## src/rtl/unified_mem_arbiter.sv

```systemverilog
// Shares one single-port SRAM between instruction fetch and data access; data wins unless a
// fetch has waited MAX_D_STREAK grants. Define UNIFIED_MEM_ARB_PERF_EN for perf counters.
module unified_mem_arbiter #(
  parameter int unsigned AWIDTH       = 12,
  parameter int unsigned MAX_D_STREAK = 4
) (
  input  logic              CLK,
  input  logic              RST,
  input  logic              I_REQ,
  input  logic [31:0]       I_ADDR,
  output logic              I_GNT,
  output logic              I_RVALID,
  output logic [31:0]       I_RDATA,
  input  logic              D_REQ,
  input  logic              D_WE,
  input  logic [3:0]        D_BE,
  input  logic [31:0]       D_ADDR,
  input  logic [31:0]       D_WDATA,
  output logic              D_GNT,
  output logic              D_RVALID,
  output logic [31:0]       D_RDATA,
  output logic              MEM_CSN,
  output logic              MEM_WEN,
  output logic [3:0]        MEM_BE,
  output logic [AWIDTH-1:0] MEM_ADDR,
  output logic [31:0]       MEM_DI,
  input  logic [31:0]       MEM_DOUT
);

  typedef enum logic [1:0] {OwnNone, OwnIRd, OwnDRd, OwnDWr} owner_e;

  localparam logic [3:0] StreakMax = 4'(MAX_D_STREAK);

  owner_e     r_owner, w_owner_d;
  logic [3:0] r_streak, w_streak_d;
  logic       w_i_gnt, w_d_gnt;

  // Byte-offset and out-of-range address bits are intentionally dropped.
  logic w_unused_addr_bits;
  assign w_unused_addr_bits = ^{I_ADDR[31:AWIDTH+2], I_ADDR[1:0],
                                D_ADDR[31:AWIDTH+2], D_ADDR[1:0]};

  always_comb begin
    w_d_gnt = !RST && D_REQ && (!I_REQ || (r_streak < StreakMax));
    w_i_gnt = !RST && I_REQ && !w_d_gnt;
  end

  assign I_GNT = w_i_gnt;
  assign D_GNT = w_d_gnt;

  always_comb begin
    MEM_CSN  = 1'b1;
    MEM_WEN  = 1'b1;
    MEM_BE   = 4'b0000;
    MEM_ADDR = '0;
    MEM_DI   = '0;
    if (w_d_gnt) begin
      MEM_CSN  = 1'b0;
      MEM_WEN  = ~D_WE;
      MEM_BE   = D_BE;
      MEM_ADDR = D_ADDR[AWIDTH+1:2];
      MEM_DI   = D_WDATA;
    end else if (w_i_gnt) begin
      MEM_CSN  = 1'b0;
      MEM_ADDR = I_ADDR[AWIDTH+1:2];
    end
  end

  always_comb begin
    w_owner_d = OwnNone;
    if (w_d_gnt) begin
      w_owner_d = D_WE ? OwnDWr : OwnDRd;
    end else if (w_i_gnt) begin
      w_owner_d = OwnIRd;
    end

    // Streak only measures how long a pending fetch has been starved.
    w_streak_d = r_streak;
    if (!I_REQ || w_i_gnt) begin
      w_streak_d = 4'd0;
    end else if (w_d_gnt && (r_streak < StreakMax)) begin
      w_streak_d = r_streak + 4'd1;
    end
  end

  always_ff @(posedge CLK or posedge RST) begin
    if (RST) begin
      r_owner  <= OwnNone;
      r_streak <= 4'd0;
    end else begin
      r_owner  <= w_owner_d;
      r_streak <= w_streak_d;
    end
  end

  assign I_RVALID = (r_owner == OwnIRd);
  assign D_RVALID = (r_owner == OwnDRd);
  assign I_RDATA  = I_RVALID ? MEM_DOUT : 32'd0;
  assign D_RDATA  = D_RVALID ? MEM_DOUT : 32'd0;

`ifdef UNIFIED_MEM_ARB_PERF_EN
  logic [31:0] perf_i_grants;
  logic [31:0] perf_d_grants;
  logic [31:0] perf_i_stalls;

  always_ff @(posedge CLK or posedge RST) begin
    if (RST) begin
      perf_i_grants <= 32'd0;
      perf_d_grants <= 32'd0;
      perf_i_stalls <= 32'd0;
    end else begin
      if (w_i_gnt) perf_i_grants <= perf_i_grants + 32'd1;
      if (w_d_gnt) perf_d_grants <= perf_d_grants + 32'd1;
      if (I_REQ && !w_i_gnt) perf_i_stalls <= perf_i_stalls + 32'd1;
    end
  end
`endif

endmodule

```

## config.mk

```make
export PLATFORM = ihp-sg13g2
export DESIGN_NAME = unified_mem_arbiter
export DESIGN_NICKNAME = d
export VERILOG_FILES = /design/src/rtl/unified_mem_arbiter.sv
export SDC_FILE = /design/constraint.sdc
export NUM_CORES = 1
export LEC_CHECK = 0
export ABC_CLOCK_PERIOD_IN_PS = 800
export BUFFER_PORTS_ARGS = -buffer_cell sg13g2_buf_2
export CAP_MARGIN = 20
export CORE_ASPECT_RATIO = 1.5
export CORE_MARGIN = 25
export CORE_UTILIZATION = 25
export DETAILED_ROUTE_END_ITERATION = 16
export HOLD_SLACK_MARGIN = 0.1
export PLACE_DENSITY = 0.8
export SYNTH_ARGS = -nofsm -noshare
export SYNTH_HDL_FRONTEND = slang
export SYNTH_SLANG_ARGS = --single-unit
```

## constraint.sdc

```tcl
create_clock -name CLK -period 0.8 [get_ports CLK]
set_input_delay 0.04 -clock CLK [delete_from_list [all_inputs] [get_ports CLK]]
set_output_delay 0.04 -clock CLK [all_outputs]
set_load 0.05 [all_outputs]
```

==> results.toml, run 1 <==
[clocking]
cts_buffers = 3
clock_latency_ps = 170
clkTransAtPathRegs_ps = 40
clock-sinks = 6
cts_root_buf = "buf_4"
cts_tree = "built"
h-tree-depth = 1
cts_buffer_depth = 2

[yosys]
ys_top_cells_by_area = "and2_1 (51%), dfrbpq_1 (15%), buf_16 (9.1%), a21o_1 (7.6%), buf_8 (2.4%)"
netlist.top_cell.by_area = "and2_1"
synth_compound_area_share_pct = 10.37
synth_xor_area_share_pct = 0
synth_comb_area_leader = "simple AND/OR/NAND/NOR gates"
yosysWarnings = 1
synth_area_um2 = 1994
ys_types = 19
synth_seq_cells = 6
synth_top_area_share_pct = 50.96
syn_inst = 170
postSynthAreaPerCell_um2 = 11.73
syn_nets = 307
synth.mux.area_fraction_pct = 0
synthSimpleGateAreaFrac_pct = 58.51
ys_seq_area_share_pct = 14.74

[floorplanning]
dieArea_um2 = 19590
row_count = 28
initial_utilization_pct = 25.99
tapCellCount = 0
die_h_um = 159.4
io_pins = 255
core_um2 = 7671
die_x_um = 122.9

[final_layout]
drive_gt1_share_pct = 81.24
fin_util_pct = 86.99
seqCellArea_um2 = 299.4
mostFrequentLayoutCells = "buf_8 (130), buf_2 (99), and2_2 (72)"
final_cells = 421
fillers = 198
num_antenna_cells = 0
final_common_cell = "buf_8"
area_growth_pct = 234.7
multiInputGateArea_um2 = 1542
nets = 559

[route]
wl_per_cell_um = 41.98
drc = 0
wl_metal4_um = 415
routed_via_density = 5.314
wl_metal2_um = 7478
final_antenna_net_count = 0
vias = 2237
wl_um = 17670
dr.pass1.iters = 4
drt_iter0_drc = 135
metal3RoutedLength_um = 9780

[placement]
placed_cells = 406
hpwlAfterDp_um = 11230
port_buffers = 214
pre_cts_slack_ps = -157.1
place.gp.congestion = 0.6487

[sta]
finalMaxSlewViolations = 0
drv_fanout = 0
max-slew-margin-rel_pct = 94.00
setup_viol = 121
hold_slack_ps = 154.9
hold_viol_final = 0
max_freq_mhz = 882.1
tightestPinTransition_ps = 150.4
period_share_pct = 141.7
fin_skew_ps = 9.931
period_needed_ps = 1134
rsz0062_at_grt = "yes"
setup_ws_ps = -333.6

[grt]
grt_first_pass_wirelength_um = 22550
grt_antenna_before_repair = 0
grt_max_degree = 9
grt_use_total_pct = 11.08
overflow = 0
grt_pass1_vias = 2311

[critical_path]
cpMostUsedCell = "buf_16"
cp_slowest_stage_delay_ps = 230
crit_path_start_kind = "flip-flop"
critPathRequiredTime_ps = 760
cp_cell_sequence = "o21ai_1, and3_2, buf_8, buf_16, buf_1, buf_16"
worstSetupPathType = "reg -> out"
crit_slowest_cell = "and3_2"
arrival_ps = 1090
cp-end-kind = "primary output"
cpLargestDelayFamily = "buffers and inverters"
critPathBufInv = 4
cp_max_fo = 8

[power_and_ir_drop]
power.total_mw = 2.371
leakage_nw = 210.6
pwr-share-comb_pct = 72.3
ir_drop_v = 0.002588
p_int_mw = 1.477
netSwitchingFraction_pct = 37.71
seq_power_share_pct = 17.9
pwr-share-clk_pct = 9.9
p_sw_mw = 0.8941
p_per_area_nw_per_um2 = 355.3

[run_status]
violations = "setup timing"
status = "complete, but fails checks"

[run]
maxCapViolCount = 0

[min_path]
hp-class = "in -> reg"
==> Yosys cell counts <==
| cell | count |
|---|---|
| inv_4 | 1 |
| buf_1 | 6 |
| nor3_1 | 1 |
| inv_1 | 3 |
| and3_1 | 2 |
| buf_8 | 2 |
| nor2_1 | 2 |
| buf_2 | 3 |
| a21oi_1 | 3 |
| nor3_2 | 2 |
| nand4_1 | 1 |
| nand2b_1 | 1 |
| a21o_1 | 12 |
| o21ai_1 | 3 |
| nand2_1 | 3 |
| buf_16 | 4 |
| nor2b_1 | 3 |
| and2_1 | 112 |
| dfrbpq_1 | 6 |
==> sequential cells by signal, summed over array words and instances, names as in the netlist <==
name and count:
r_streak 4, r_owner 2
==> stage by stage <==
step	area [um2]	setup TNS, ps
2_1_floorplan	2112	-1147
4_1_cts	6207	-18390
6_report	6673	-23500
3_5_place_dp	4164	-6642
5_1_grt	6673	-28790
3_3_place_gp	4164	-5433
==> layer usage <==
metal,track usage [%],part of all wire [%]
Metal2,23.04,42
Metal3,21.19,55
Metal4,0.1395,2.3
Metal5,0,0
==> cell families after synthesis <==
| group | count (synthesis) |
|---|---|
| AO/OA/AOI/OAI | 18 |
| buffers and inverters | 19 |
| flip-flops | 6 |
| AND/OR/NAND/NOR | 127 |
==> final cells by class <==
class	instances	area share [%]
clock buffers	4	0.7613
inverters	4	0.4078
multi-input cells	145	23.11
flip-flops and latches	6	4.486
repair buffers	262	71.23
==> power by group through the flow <==
| stage | registers (mW) | clock network [mW] | logic [mW] |
|---|---|---|---|
| 2_1_floorplan | 0.423 | 0 | 0.660 |
| 3_3_place_gp | 0.424 | 0 | 1.06 |
| 3_5_place_dp | 0.424 | 0 | 1.07 |
| 4_1_cts | 0.421 | 0.229 | 1.51 |
| 5_1_grt | 0.423 | 0.260 | 1.77 |
| 6_report | 0.423 | 0.234 | 1.71 |
==> worst paths after layout <==
path                               endpoint  cells after the start  slack, ps        start
worst max-delay path                  D_GNT                      6       -330  r_streak[2]
worst min-delay path            r_streak[3]                      3        150        I_REQ
worst max register to register   r_owner[0]                      6       -140  r_streak[2]
worst min register to register  r_streak[1]                      2        340  r_streak[1]
max in group asynchronous        r_owner[1]                      4        370          RST
min in group asynchronous       r_streak[1]                      3        240          RST
==> worst reg2reg max path: stages (launching register included) <==
cell and delay, ps:
dfrbpq_1 180, o21ai_1 110, and3_2 230, buf_8 120, buf_1 90, nand2_2 60
nand2b_1 40
==> timing repair <==
action	4_1_cts	5_1_grt
hold buffers	1	0
cloned	0	0
setup buffers	4	6
resized for setup	259	53
endpoints found under the setup margin	120	122
hold endpoints to repair	1	0
pin swaps	49	28
(Power assumes the default switching activity.)
==> run 2, diff against run 1 <==
--- a/config.mk
+++ b/config.mk
@@ -9,8 +9,8 @@
 export BUFFER_PORTS_ARGS = -buffer_cell sg13g2_buf_2
 export CAP_MARGIN = 20
 export CORE_ASPECT_RATIO = 1.5
-export CORE_MARGIN = 25
 export CORE_UTILIZATION = 25
+export CTS_CLUSTER_SIZE = 7
 export DETAILED_ROUTE_END_ITERATION = 16
 export HOLD_SLACK_MARGIN = 0.1
 export PLACE_DENSITY = 0.8
==> results.toml, run 2 (synthesis results as in run 1) <==
[run_status]
status = "complete, but fails checks"
violations = "setup timing"

[sta]
fin_skew_ps = 7.229
period_share_pct = 142.3
max_freq_mhz = 878.7
setup_viol = 122
drv_fanout = 0
finalMaxSlewViolations = 0
rsz0062_at_grt = "yes"
setup_ws_ps = -338.0
tightestPinTransition_ps = 162.2
period_needed_ps = 1138
hold_viol_final = 0
max-slew-margin-rel_pct = 93.53

[clocking]
cts_tree = "built"
cts_buffer_depth = 2
clkTransAtPathRegs_ps = 30
cts_buffers = 3
clock_latency_ps = 170
cts_root_buf = "buf_4"
h-tree-depth = 1
clock-sinks = 6

[critical_path]
cp_max_fo = 8
arrival_ps = 1100
crit_path_start_kind = "flip-flop"
critPathRequiredTime_ps = 760
cp-end-kind = "primary output"
worstSetupPathType = "reg -> out"

[grt]
grt_use_total_pct = 12.29
grt_pass1_vias = 2261
grt_first_pass_wirelength_um = 20190
overflow = 0
grt_antenna_before_repair = 0
grt_max_degree = 9

[power_and_ir_drop]
power.total_mw = 2.407
ir_drop_v = 0.003228
pwr-share-clk_pct = 10.0
p_sw_mw = 0.8916
p_per_area_nw_per_um2 = 348.4
leakage_nw = 206.7
netSwitchingFraction_pct = 37.05
seq_power_share_pct = 17.6
p_int_mw = 1.515
pwr-share-comb_pct = 72.5

[final_layout]
fillers = 169
drive_gt1_share_pct = 81.35
area_growth_pct = 246.4
regMostFlops = "r_streak"
seqCellArea_um2 = 299.4
mostFrequentLayoutCells = "buf_8 (139), buf_2 (99), and2_2 (69)"
final_cells = 429
multiInputGateArea_um2 = 1540
reg_top3 = "r_streak x4, r_owner x2"
largest_register_ffs = 4
stdcell_area_um2 = 6907
nets = 567
num_antenna_cells = 0
final_common_cell = "buf_8"

[floorplanning]
core_um2 = 7671
initial_utilization_pct = 25.99
tapCellCount = 0
dieArea_um2 = 15580
die_x_um = 107.9
row_count = 28
io_pins = 255
die_h_um = 144.4

[min_path]
hp-class = "in -> reg"

[route]
wl_um = 16130
metal3RoutedLength_um = 7909
drc = 0
final_antenna_net_count = 0
routed_via_density = 5.336
wl_metal2_um = 7234
wl_per_cell_um = 37.59
vias = 2289
dr.pass1.iters = 4
wl_metal4_um = 981
drt_iter0_drc = 261

[placement]
placed_cells = 409
place_area_um2 = 4213
port_buffers = 214
hpwlAfterDp_um = 9504
place.gp.congestion = 0.6281

[run]
maxCapViolCount = 0
## run 2: final cells by class
cell class	count	area share [%]
Sequential cell	6	4.334
Clock buffer	4	0.7355
Timing Repair Buffer	270	72.24
Inverter	4	0.3940
Multi-Input combinational cell	145	22.30
## run 2: worst max-delay path: stages, from the launching register on
cell and delay, ps:
dfrbpq_2 190, o21ai_1 100, and3_2 210, buf_8 110, buf_16 70, and2_1 90, a21o_2 90, buf_8 90
## run 2: path summary, 6_finish.rpt
path	startpoint	end	slack, ps	depth (start not counted)
min in group asynchronous	RST	r_streak[1]	250	3
hold reg to reg	r_streak[1]	r_streak[1]	370	2
setup / recovery	r_streak[3]	MEM_ADDR[4]	-340	7
hold / removal	I_REQ	r_streak[3]	150	3
setup reg to reg	r_streak[3]	r_streak[0]	-280	9
max in group asynchronous	RST	r_streak[2]	360	4
## run 2: power by group through the flow
| stage | Combinational (mW) | Clock, mW | Sequential [mW] |
|---|---|---|---|
| 6_report | 1.74 | 0.240 | 0.423 |
| 5_1_grt | 1.80 | 0.257 | 0.424 |
| 4_1_cts | 1.57 | 0.234 | 0.421 |
| 3_5_place_dp | 1.07 | 0 | 0.424 |
| 3_3_place_gp | 1.05 | 0 | 0.424 |
| 2_1_floorplan | 0.660 | 0 | 0.423 |
## run 2: per-layer routing
| layer | up-vias | global-route usage (%) | share of wire (%) |
|---|---|---|---|
| Metal4 | 0 | 0.6414 | 6.1 |
| Metal2 | 1106 | 28.25 | 45 |
| Metal1 | 1049 | - | - |
| Metal5 | - | 0 | 0 |
| Metal3 | 134 | 20.84 | 49 |
## run 2: through the flow
| stage | util (%) | setup slack (ps) | setup TNS (ps) | hold slack, ps |
|---|---|---|---|---|
| 4_1_cts | 84.65 | -281.7 | -18280 | 151.5 |
| 2_1_floorplan | - | -102.3 | -1147 | 130.5 |
| 6_report | 90.04 | -338.0 | -24860 | 149.2 |
| 3_5_place_dp | 54.92 | -164.5 | -6702 | 219.3 |
| 3_3_place_gp | 54.92 | -143.0 | -5542 | 217.4 |
| 5_1_grt | 90.04 | -389.0 | -30780 | 162.7 |
## run 2: repair_timing
item / 4_1_cts / 5_1_grt
endpoints found under the hold margin: 1 / 0
setup endpoints to repair: 120 / 122
hold buffers: 1 / 0
pin swaps: 76 / 11
setup buffers: 9 / 8
gates resized for setup: 278 / 56
==> run 3, diff against run 2 <==
--- a/config.mk
+++ b/config.mk
@@ -13,7 +13,7 @@
 export CTS_CLUSTER_SIZE = 7
 export DETAILED_ROUTE_END_ITERATION = 16
 export HOLD_SLACK_MARGIN = 0.1
-export PLACE_DENSITY = 0.8
+export PLACE_DENSITY = 0.78
 export SYNTH_ARGS = -nofsm -noshare
 export SYNTH_HDL_FRONTEND = slang
 export SYNTH_SLANG_ARGS = --single-unit
==> results.toml, run 3 (synthesis results as in run 1) <==
[run_status]
status = "complete, but fails checks"
violations = "setup timing"

[sta]
period_share_pct = 137.8
max_freq_mhz = 906.8
fin_skew_ps = 5.186
hold_slack_ps = 138.7
drv_fanout = 0
setup_tns_ps = -22970
period_needed_ps = 1103
setup_viol = 118
finalMaxSlewViolations = 0
tightestPinTransition_ps = 163.2
hold_viol_final = 0
setup_ws_ps = -302.7
max-slew-margin-rel_pct = 93.49
rsz0062_at_grt = "yes"

[grt]
grt_max_degree = 9
metal3_usage_pct = 19.85
grt_antenna_before_repair = 0
grt_pass1_vias = 2147
grt_use_total_pct = 12.28
grt_first_pass_wirelength_um = 19780
grt.metal2_usage_pct = 29.13
overflow = 0
busiest_layer = "Metal2"
use_metal4_pct = 0.9038

[clocking]
cts_buffer_depth = 2
cts_root_buf = "buf_4"
clock_latency_ps = 170
cts_buffers = 3
clkTransAtPathRegs_ps = 30
cts_tree = "built"
h-tree-depth = 1
clock-sinks = 6

[route]
wl_um = 15720
drc = 0
final_antenna_net_count = 0
metal3RoutedLength_um = 7542
wl_metal2_um = 7457
wl_per_cell_um = 37.44
vias = 2185
dr.pass1.iters = 4
wl_metal4_um = 724
routed_via_density = 5.202
drt_iter0_drc = 276

[power_and_ir_drop]
netSwitchingFraction_pct = 37.91
p_sw_mw = 0.8719
p_per_area_nw_per_um2 = 355.8
ir_drop_v = 0.004817
pwr-share-comb_pct = 71.1
leakage_nw = 216.9
pwr-share-clk_pct = 10.6
p_int_mw = 1.428
seq_power_share_pct = 18.4

[final_layout]
largest_register_ffs = 4
mostFrequentLayoutCells = "buf_8 (118), buf_2 (105), and2_2 (74)"
nets = 558
num_antenna_cells = 0
fillers = 211
final_common_cell = "buf_8"
drive_gt1_share_pct = 82.62
stdcell_area_um2 = 6465
reg_top3 = "r_streak x4, r_owner x2"
area_growth_pct = 224.2
regMostFlops = "r_streak"

[critical_path]
cp-end-kind = "primary output"
cp_max_fo = 8
arrival_ps = 1060
cpMostUsedCell = "buf_4"
crit_path_start_kind = "flip-flop"
crit_slowest_cell = "dfrbpq_2"
cp_slowest_stage_delay_ps = 180
critPathRequiredTime_ps = 760
cp_cell_sequence = "o21ai_1, and3_2, buf_4, and2_1, a21o_2, buf_4"
worstSetupPathType = "reg -> out"

[floorplanning]
tapCellCount = 0
io_pins = 255
die_h_um = 144.4
die_x_um = 107.9
core_um2 = 7671
row_count = 28
initial_utilization_pct = 25.99
dieArea_um2 = 15580

[placement]
pre_cts_slack_ps = -171.6
place_area_um2 = 4121
place.gp.congestion = 0.6775
port_buffers = 214
hpwlAfterDp_um = 9435

[min_path]
hp-class = "in -> reg"

[run]
maxCapViolCount = 0
[run 3: stage by stage]
step / power, mW / utilization, % / cells
after global routing: 2.369 / 84.27 / 420
after global placement: 1.456 / 53.71 / 405
final: 2.300 / 84.27 / 420
after floorplan: 1.084 / - / 170
after detailed placement: 1.469 / 53.71 / 405
after CTS: 2.137 / 80.09 / 416
[run 3: path summary, 6_finish.rpt]
kind                                   from           to  slack [ps]  depth (start not counted)
worst max-delay path            r_streak[3]  MEM_ADDR[8]        -300                          6
worst min-delay path                  I_REQ  r_streak[3]         140                          3
worst max register to register  r_streak[3]  r_streak[0]         -10                          5
worst min register to register  r_streak[1]  r_streak[1]         330                          2
max in group asynchronous               RST  r_streak[1]         370                          4
min in group asynchronous               RST  r_streak[3]         240                          3
[run 3: repair_timing]
action / in CTS / in global routing
gates resized for setup: 259 / 45
setup buffers: 6 / 4
endpoints found under the setup margin: 120 / 121
endpoints found under the hold margin: 1 / 0
pin swaps: 69 / 1
hold buffers: 1 / 0
[run 3: cell type report]
cell class	instances	area [um2]	share of cell area, %
Inverter	4	27.22	0.4210
Multi-Input combinational cell	145	1540	23.83
Sequential cell	6	297.6	4.603
Clock buffer	4	50.80	0.7859
Timing Repair Buffer	261	4549	70.36
[run 3: worst max-delay path, delay by kind of cell, from the launching register on]
kind / cells / cell delay, ps
AO/OA/AOI/OAI: 2 / 170
flip-flops: 1 / 180
buffers and inverters: 2 / 240
AND/OR/NAND/NOR: 2 / 290
[run 3: power groups by stage]
stage,logic (mW),clock network [mW],registers (mW)
global placement,1.03,0,0.424
CTS,1.48,0.234,0.421
floorplan,0.660,0,0.423
global route,1.69,0.259,0.422
detailed placement,1.04,0,0.424
finish,1.63,0.243,0.422
[run 3: metal layers]
layer	part of all wire, %	up-vias
Metal1	-	1026
Metal2	47	1078
Metal3	48	81
Metal4	4.6	0
Metal5	0	-
